File: src/rtl/alu_host_driver.sv
// Host-side sequencer for the ALU operand/result bus. Takes one request at a
// time, issues BEGIN and the operand words in ALU order, then waits for END
// and returns the two captured result words. A timeout or an END that arrives
// during the start/load phase ends the operation with an error response.
module alu_host_driver #(
   parameter int unsigned TIMEOUT_CYCLES = 64,
   parameter int unsigned CNT_W          = 7
) (
   input  logic       clk,
   input  logic       reset,
   input  logic       req_valid,
   output logic       req_ready,
   input  logic [1:0] req_op,
   input  logic [7:0] req_x,
   input  logic [7:0] req_y,
   input  logic [7:0] req_xh,
   output logic       rsp_valid,
   input  logic       rsp_ready,
   output logic [7:0] rsp_hi,
   output logic [7:0] rsp_lo,
   output logic       rsp_err,
   output logic       alu_begin,
   output logic [1:0] alu_op_code,
   output logic [7:0] alu_inbus,
   input  logic [7:0] alu_outbus,
   input  logic       alu_end,
   output logic       busy
);

   typedef enum logic [2:0] {
      StIdle, StStart, StLd0, StLd1, StLd2, StWaitEnd, StResp
   } state_e;

   localparam logic [1:0]       OpDiv   = 2'b11;
   localparam logic [CNT_W-1:0] CntLast = CNT_W'(TIMEOUT_CYCLES - 1);

   state_e           state_q, state_d;
   logic [1:0]       op_q;
   logic [7:0]       x_q, y_q, xh_q;
   logic [7:0]       hist_q;
   logic [CNT_W-1:0] cnt_q, cnt_d;
   logic [7:0]       rsp_hi_q, rsp_hi_d;
   logic [7:0]       rsp_lo_q, rsp_lo_d;
   logic             rsp_err_q, rsp_err_d;
   logic             is_div;
   logic             accept;
   logic             in_load;

   assign is_div  = (op_q == OpDiv);
   assign accept  = req_valid && (state_q == StIdle);
   assign in_load = (state_q == StStart) || (state_q == StLd0) ||
                    (state_q == StLd1) || (state_q == StLd2);

   // State, timeout counter and response registers
   always_ff @(posedge clk or posedge reset) begin
      if (reset) begin
         state_q   <= StIdle;
         cnt_q     <= '0;
         rsp_hi_q  <= 8'h00;
         rsp_lo_q  <= 8'h00;
         rsp_err_q <= 1'b0;
      end else begin
         state_q   <= state_d;
         cnt_q     <= cnt_d;
         rsp_hi_q  <= rsp_hi_d;
         rsp_lo_q  <= rsp_lo_d;
         rsp_err_q <= rsp_err_d;
      end
   end

   // Capture the request operands on the accepting handshake
   always_ff @(posedge clk or posedge reset) begin
      if (reset) begin
         op_q <= 2'b00;
         x_q  <= 8'h00;
         y_q  <= 8'h00;
         xh_q <= 8'h00;
      end else if (accept) begin
         op_q <= req_op;
         x_q  <= req_x;
         y_q  <= req_y;
         xh_q <= req_xh;
      end
   end

   // One-cycle history of outbus: the A word precedes the END cycle
   always_ff @(posedge clk or posedge reset) begin
      if (reset) begin
         hist_q <= 8'h00;
      end else begin
         hist_q <= alu_outbus;
      end
   end

   // Next-state, timeout counting and response capture
   always_comb begin
      state_d   = state_q;
      cnt_d     = '0;
      rsp_hi_d  = rsp_hi_q;
      rsp_lo_d  = rsp_lo_q;
      rsp_err_d = rsp_err_q;
      case (state_q)
         StIdle:  if (req_valid) state_d = StStart;
         StStart: state_d = StLd0;
         StLd0:   state_d = StLd1;
         StLd1:   state_d = is_div ? StLd2 : StWaitEnd;
         StLd2:   state_d = StWaitEnd;
         StWaitEnd: begin
            cnt_d = cnt_q + 1'b1;
            // END has priority over a timeout in the same cycle
            if (alu_end) begin
               rsp_hi_d  = hist_q;
               rsp_lo_d  = alu_outbus;
               rsp_err_d = 1'b0;
               state_d   = StResp;
            end else if (cnt_q == CntLast) begin
               rsp_hi_d  = 8'h00;
               rsp_lo_d  = 8'h00;
               rsp_err_d = 1'b1;
               state_d   = StResp;
            end
         end
         StResp:  if (rsp_ready) state_d = StIdle;
         default: state_d = StIdle;
      endcase
      // END before the operands are all loaded aborts the operation
      if (alu_end && in_load) begin
         rsp_hi_d  = 8'h00;
         rsp_lo_d  = 8'h00;
         rsp_err_d = 1'b1;
         state_d   = StResp;
      end
   end

   // ALU-side outputs decoded from the current state
   always_comb begin
      alu_begin   = (state_q == StStart);
      alu_op_code = 2'b00;
      alu_inbus   = 8'h00;
      case (state_q)
         StStart, StWaitEnd: alu_op_code = op_q;
         StLd0: begin
            alu_op_code = op_q;
            alu_inbus   = is_div ? xh_q : x_q;
         end
         StLd1: begin
            alu_op_code = op_q;
            alu_inbus   = is_div ? x_q : y_q;
         end
         StLd2: begin
            alu_op_code = op_q;
            alu_inbus   = y_q;
         end
         default: ;
      endcase
   end

   assign req_ready = (state_q == StIdle);
   assign rsp_valid = (state_q == StResp);
   assign busy      = (state_q != StIdle);
   assign rsp_hi    = rsp_hi_q;
   assign rsp_lo    = rsp_lo_q;
   assign rsp_err   = rsp_err_q;

endmodule

File: config.mk
export PLATFORM = asap7
export DESIGN_NAME = alu_host_driver
export DESIGN_NICKNAME = d
export VERILOG_FILES = /design/src/rtl/alu_host_driver.sv
export SDC_FILE = /design/constraint.sdc
export NUM_CORES = 1
export LEC_CHECK = 0
export BUFFER_PORTS_ARGS = -buffer_cell BUFx3_ASAP7_75t_R
export CELL_PAD_IN_SITES_DETAIL_PLACEMENT = 1
export CELL_PAD_IN_SITES_GLOBAL_PLACEMENT = 1
export CORE_MARGIN = 0.5
export CORE_UTILIZATION = 45
export CORNER = TC
export DETAILED_ROUTE_END_ITERATION = 10
export GPL_TIMING_DRIVEN = 1
export PLACE_DENSITY = 0.87
export SLEW_MARGIN = 20
export SYNTH_ARGS = -nofsm -noshare
export SYNTH_HDL_FRONTEND = slang
export SYNTH_SLANG_ARGS = --single-unit
File: constraint.sdc
# times in ps, capacitances in fF
create_clock -name clk -period 360 [get_ports clk]
set_input_delay 108 -clock clk [delete_from_list [all_inputs] [get_ports clk]]
set_output_delay 108 -clock clk [all_outputs]
set_load 10 [all_outputs]
==> flow_summary.toml, run 1 <==
[power]
irDropWorstVdd_mv = 4.809
power_density_mw_per_mm2 = 21740
leakage_uw = 0.04156

[sta]
slew_violations = 0
final_hold_viol_count = 0
worst_slack_ps = -39.86
fin_crit_ps = 399.9
worst_pin_slew_ps = 105.7
finalClockSkew_ps = 6.542
rsz0062_at_grt = "true"
fmax_ghz = 2.501
setup_violations = 13
slew_headroom_pct = 66.97
min_period_over_period_pct = 111.1

[synth]
postSynthCellCount = 250
ys_ff_latch = 61
syn_area_um2 = 41.31
ys_types = 30
yosysSeqAreaShare_pct = 55.98
synth_warnings = 1
synth_top_flop_cell = "DFFASRHQNx1"
synth_top_area_cell = "DFFASRHQNx1"
netlist.area_leader.share_pct = 55.98
async_flop_share_pct = 100.0
syn_avg_cell_area_um2 = 0.1652
synth_area_leaders = "DFFASRHQNx1, OA21x2, NAND2x1"

[grt]
overflow = 0
grt_pass1_vias = 2915
grt_pass1_wl_um = 1347
grt_max_degree = 62
grt_use_total_pct = 9.529

[worst_setup_path]
startpoint = "op_q[1]"
start_kind = "flip-flop"
arrival_ps = 292
crit_required_ps = 252
path_max_fanout = 7
critical_path_class = "flip-flop to output pin"
endpoint_kind = "output pin"
r2r_start = "state_q[0]"

[place]
gp_congestion = 0.5305
port-buffer-count = 69
place_inst = 444
dp_hpwl_um = 578.1
placed_area_um2 = 51.61

[routing]
antenna_left = 0
route.m4.wl_um = 69
drt_iter0_drc = 95
drc = 0
firstDrtPassIters = 3
wl_m3_um = 427
via_count = 2923
wl_per_cell_um = 1.779
viasPerCell = 6.219
wl_m2_um = 312
postRouteWirelength_um = 836

[clock_network]
clock_tree.buffer_depth = 2
cts_buffers = 9
cts_tree = "built"
cts.clk_slew.worst_paths_ps = 39
cts_max_level = 3
cts_sinks = 61
clockRootBuffer = "BUFx2"
insertion_delay_ps = 63
hold_buffers = 0

[floorplanning]
design.core.area_um2 = 89.81
die_w_um = 10.58
dieArea_um2 = 111.9
ios = 70
start_util_pct = 45.99
num_rows = 35
die_h_um = 10.58

[cells_and_area]
antenna_cells = 0
design_area_um2 = 55.94
nNetsFinal = 434
multi_input_area_um2 = 16.01
regArea_um2 = 23.12
final_cells = 470
drive_above_1_share_pct = 42.25
syn2layout_area_growth_pct = 35.44
fin_util_pct = 62.29
final_cell_mix = "BUFx3, DFFASRHQNx1, TIEHIx1"
fill_cells = 653
layout_commonest_cell = "BUFx3"

[min_path]
min_from = "alu_outbus[6]"
worstHoldPathType = "primary input to flip-flop"

[flow_run]
cap_violations = 0

[run_status]
status = "finished, violations left"
failed_checks = "negative setup slack"
==> synth_stat cells, types with 4 or more instances <==
master and n:
AND2x2 6, AND3x1 9, OAI22x1 16, BUFx4f 4, BUFx2 6, NAND2x1 32, INVx1 26, OA21x2 31
OA22x2 9, BUFx3 4, DFFASRHQNx1 61, NOR2x1 4, OR3x1 5, AO32x1 9, AO21x1 7
==> critical path, stage by stage (launching register included) <==
cell	delay, ps
DFFASRHQNx1	77
NOR2x2	23
XNOR2x2	49
OA22x2	30
OAI22x1	16
BUFx6f	30
==> registers in the layout, indices dropped and copies added (netlist names) <==
name / cells
hist_q: 8
rsp_hi: 8
rsp_lo: 8
x_q: 8
xh_q: 8
y_q: 8
cnt_q: 7
state_q: 3
op_q: 2
rsp_err: 1
==> cells by family (layout without fill, tap and decap cells) <==
group / after synthesis / count (layout) / synth area share (%)
AOI/OAI and AO/OA: 77 / 77 / 21.99
and+or+nand+nor: 66 / 66 / 14.54
DFF: 61 / 61 / 55.98
buffers and inverters: 42 / 132 / 6.283
xor gates and xnor gates: 2 / 2 / 0.7766
adders and majority gates: 1 / 1 / 0.3177
other: 1 / 61 / 0.1059
==> routing by layer <==
layer	part of all wire (%)	vias to the layer above	GRT usage, %
M4	8.3	38	2.891
M6	0	0	0
M5	3.0	0	3.108
M3	51	172	19.12
M2	37	1624	21.59
M1	-	1089	-
M7	0	-	0
==> final timing paths <==
check | end | depth (start not counted) | slack, ps
worst max-delay path | alu_inbus[5] | 5 | -40
worst min-delay path | hist_q[6] | 1 | 36
worst max register to register | xh_q[2] | 8 | 25
worst min register to register | rsp_hi[0] | 1 | 50
max in group asynchronous | y_q[6] | 3 | 254
min in group asynchronous | y_q[1] | 3 | 63
==> stage by stage <==
stage / hold slack [ps] / total power, uW / setup TNS, ps / setup slack [ps]
final: 36.14 / 1216 / -375.6 / -39.86
after global routing: 29.33 / 1252 / -519.2 / -51.56
after CTS: 34.54 / 1204 / -368.2 / -41.41
after detailed placement: 52.67 / 992.4 / 0 / 13.95
after global placement: 51.67 / 986.1 / 0 / 18.34
after floorplan: 51.42 / 863.7 / 0 / 5.202
==> where the power goes <==
group / switching (uW) / internal (uW) / total, uW
Combinational: 428 / 336 / 764
Clock: 84.4 / 43.5 / 128
Sequential: 54.1 / 270 / 324
Total: 566 / 650 / 1220
==> layout make-up <==
type                            instances  area share, %
Multi-Input combinational cell        146          28.62
Clock inverter                          6          1.355
Tie cell                               61          4.769
Tap cell                               70          3.649
Inverter                               27          2.215
Sequential cell                        61          41.33
Timing Repair Buffer                   89          16.58
Clock buffer                           10          1.486
==> repair_timing <==
item	CTS	global route
setup endpoints to repair	12	14
gates resized for setup	40	7
setup buffers	8	3
cloned	0	0
pin swaps	12	2
Note: power is estimated with default switching activity, not from simulation.
==> run 2, diff against run 1 <==
--- a/config.mk
+++ b/config.mk
@@ -14,6 +14,7 @@
 export DETAILED_ROUTE_END_ITERATION = 10
 export GPL_TIMING_DRIVEN = 1
 export PLACE_DENSITY = 0.87
+export SKIP_LAST_GASP = 1
 export SLEW_MARGIN = 20
 export SYNTH_ARGS = -nofsm -noshare
 export SYNTH_HDL_FRONTEND = slang
==> run 2 against run 1 <==
The flow still finishes with violations (negative setup slack). Design area about the same. Register-to-register slack worse by 4 ps. First-iteration DRC count down 15%. Combinational power barely moved. Clock skew up 0.50 ps. Worst setup slack worse by 0.20 ps. Utilization hardly changed. Largest power group unchanged. Highest routed layer unchanged.
==> flow_summary.toml, run 2 (synthesis results as in run 1) <==
[routing]
viasPerCell = 6.302
via_count = 2962
wl_per_cell_um = 1.789
drt_iter0_drc = 81
firstDrtPassIters = 4
drc = 0
postRouteWirelength_um = 841
antenna_left = 0

[sta]
finalClockSkew_ps = 7.047
slew_violations = 0
setup_violations = 13
min_period_over_period_pct = 111.1
rsz0062_at_grt = "true"
fin_crit_ps = 400.1
fin_tns_setup_ps = -373.6
final_hold_viol_count = 0
worst_slack_ps = -40.06
worst_pin_slew_ps = 108.0
fmax_ghz = 2.500
slew_headroom_pct = 66.24

[worst_setup_path]
endpoint_kind = "output pin"
path_max_fanout = 7
crit_buf_inv = 1
worstPathCellList = "NOR2x2, XNOR2x2, OA22x2, OAI22x1, BUFx6f"
arrival_ps = 292
endpoint = "alu_inbus[5]"
crit_slowest_cell = "DFFASRHQNx1"
r2r_start = "state_q[0]"
cp.depth = 5
start_kind = "flip-flop"
cp_top_family = "flip-flops"
crit_required_ps = 252
startpoint = "op_q[1]"
critical_path_class = "flip-flop to output pin"
reg2reg_slack_ps = 21
r2r_end = "xh_q[2]"
worst_path_largest_cell_delay_ps = 77
worstRegToRegCells = 9

[grt]
grt_pass1_wl_um = 1342
grt_pass1_vias = 2913
grtUsagem4_pct = 2.891
m2_usage_pct = 21.52
grt.busiest_layer = "M2"
grt_max_degree = 62
use_m3_pct = 19.00
grt_use_total_pct = 9.490
overflow = 0

[place]
gp_congestion = 0.5305
dp_hpwl_um = 578.1
port-buffer-count = 69

[run_status]
status = "finished, violations left"
failed_checks = "negative setup slack"

[cells_and_area]
layout_commonest_cell = "BUFx3"
final_cell_mix = "BUFx3, DFFASRHQNx1, TIEHIx1"
antenna_cells = 0
fin_util_pct = 62.26
drive_above_1_share_pct = 42.00
syn2layout_area_growth_pct = 35.37
regArea_um2 = 23.12
multi_input_area_um2 = 15.95
fill_cells = 653
nNetsFinal = 434

[clock_network]
insertion_delay_ps = 64
cts_tree = "built"
cts_buffers = 9
cts.clk_slew.worst_paths_ps = 39
clockRootBuffer = "BUFx2"
clock_tree.buffer_depth = 2
cts_max_level = 3
cts_sinks = 61

[floorplanning]
dieArea_um2 = 111.9
design.core.area_um2 = 89.81
num_rows = 35
ios = 70
die_h_um = 10.58
die_w_um = 10.58
start_util_pct = 45.99

[flow_run]
cap_violations = 0

[power]
power_density_mw_per_mm2 = 21760
irDropWorstVdd_mv = 5.260
leakage_uw = 0.04160

[min_path]
worstHoldPathType = "primary input to flip-flop"
-- run 2: cell type report --
class / instances / share of cell area [%]
flip-flops and latches: 61 / 41.36
multi-input cells: 146 / 28.53
repair buffers: 89 / 16.64
tie cells: 61 / 4.772
well taps: 70 / 3.651
inverters: 27 / 2.216
clock buffers: 10 / 1.486
clock inverters: 6 / 1.356
-- run 2: worst min path at each step --
stage / to / cells past startpoint / startpoint / slack, ps
after detailed placement: rsp_hi[4] / 1 / hist_q[4] / 53
final: hist_q[6] / 1 / alu_outbus[6] / 36
after floorplan: rsp_hi[0] / 1 / hist_q[0] / 51
after global routing: hist_q[3] / 1 / alu_outbus[3] / 29
after CTS: hist_q[6] / 1 / alu_outbus[6] / 35
after global placement: rsp_hi[4] / 1 / hist_q[4] / 52
-- run 2: where the power goes --
| group | total, uW | internal, uW | switching (uW) |
|---|---|---|---|
| Clock | 128 | 43.5 | 84.6 |
| Combinational | 764 | 337 | 427 |
| Sequential | 325 | 270 | 54.6 |
-- run 2: per-layer routing --
metal | routed length (um) | up-vias
M7 | 0 | -
M6 | 0 | 0
M5 | 27 | 0
M4 | 71 | 39
M3 | 428 | 177
M2 | 313 | 1657
M1 | - | 1089
-- run 2: stage by stage --
step	hold slack (ps)	cell area [um2]	power (uW)	setup WS, ps	cells
2_1_floorplan	51.42	43.93	863.7	5.202	310
3_3_place_gp	51.67	51.61	986.1	18.34	444
3_5_place_dp	52.67	51.61	992.4	13.95	444
4_1_cts	34.54	55.21	1197	-41.41	468
5_1_grt	29.33	55.91	1253	-51.59	470
6_report	36.28	55.91	1217	-40.06	470
-- run 2: repair_timing --
| item | 4_1_cts | 5_1_grt |
|---|---|---|
| setup buffers | 8 | 3 |
| gates resized for setup | 35 | 11 |
| hold buffers | 0 | 0 |
| setup endpoints to repair | 12 | 14 |
| pin swaps | 11 | 4 |
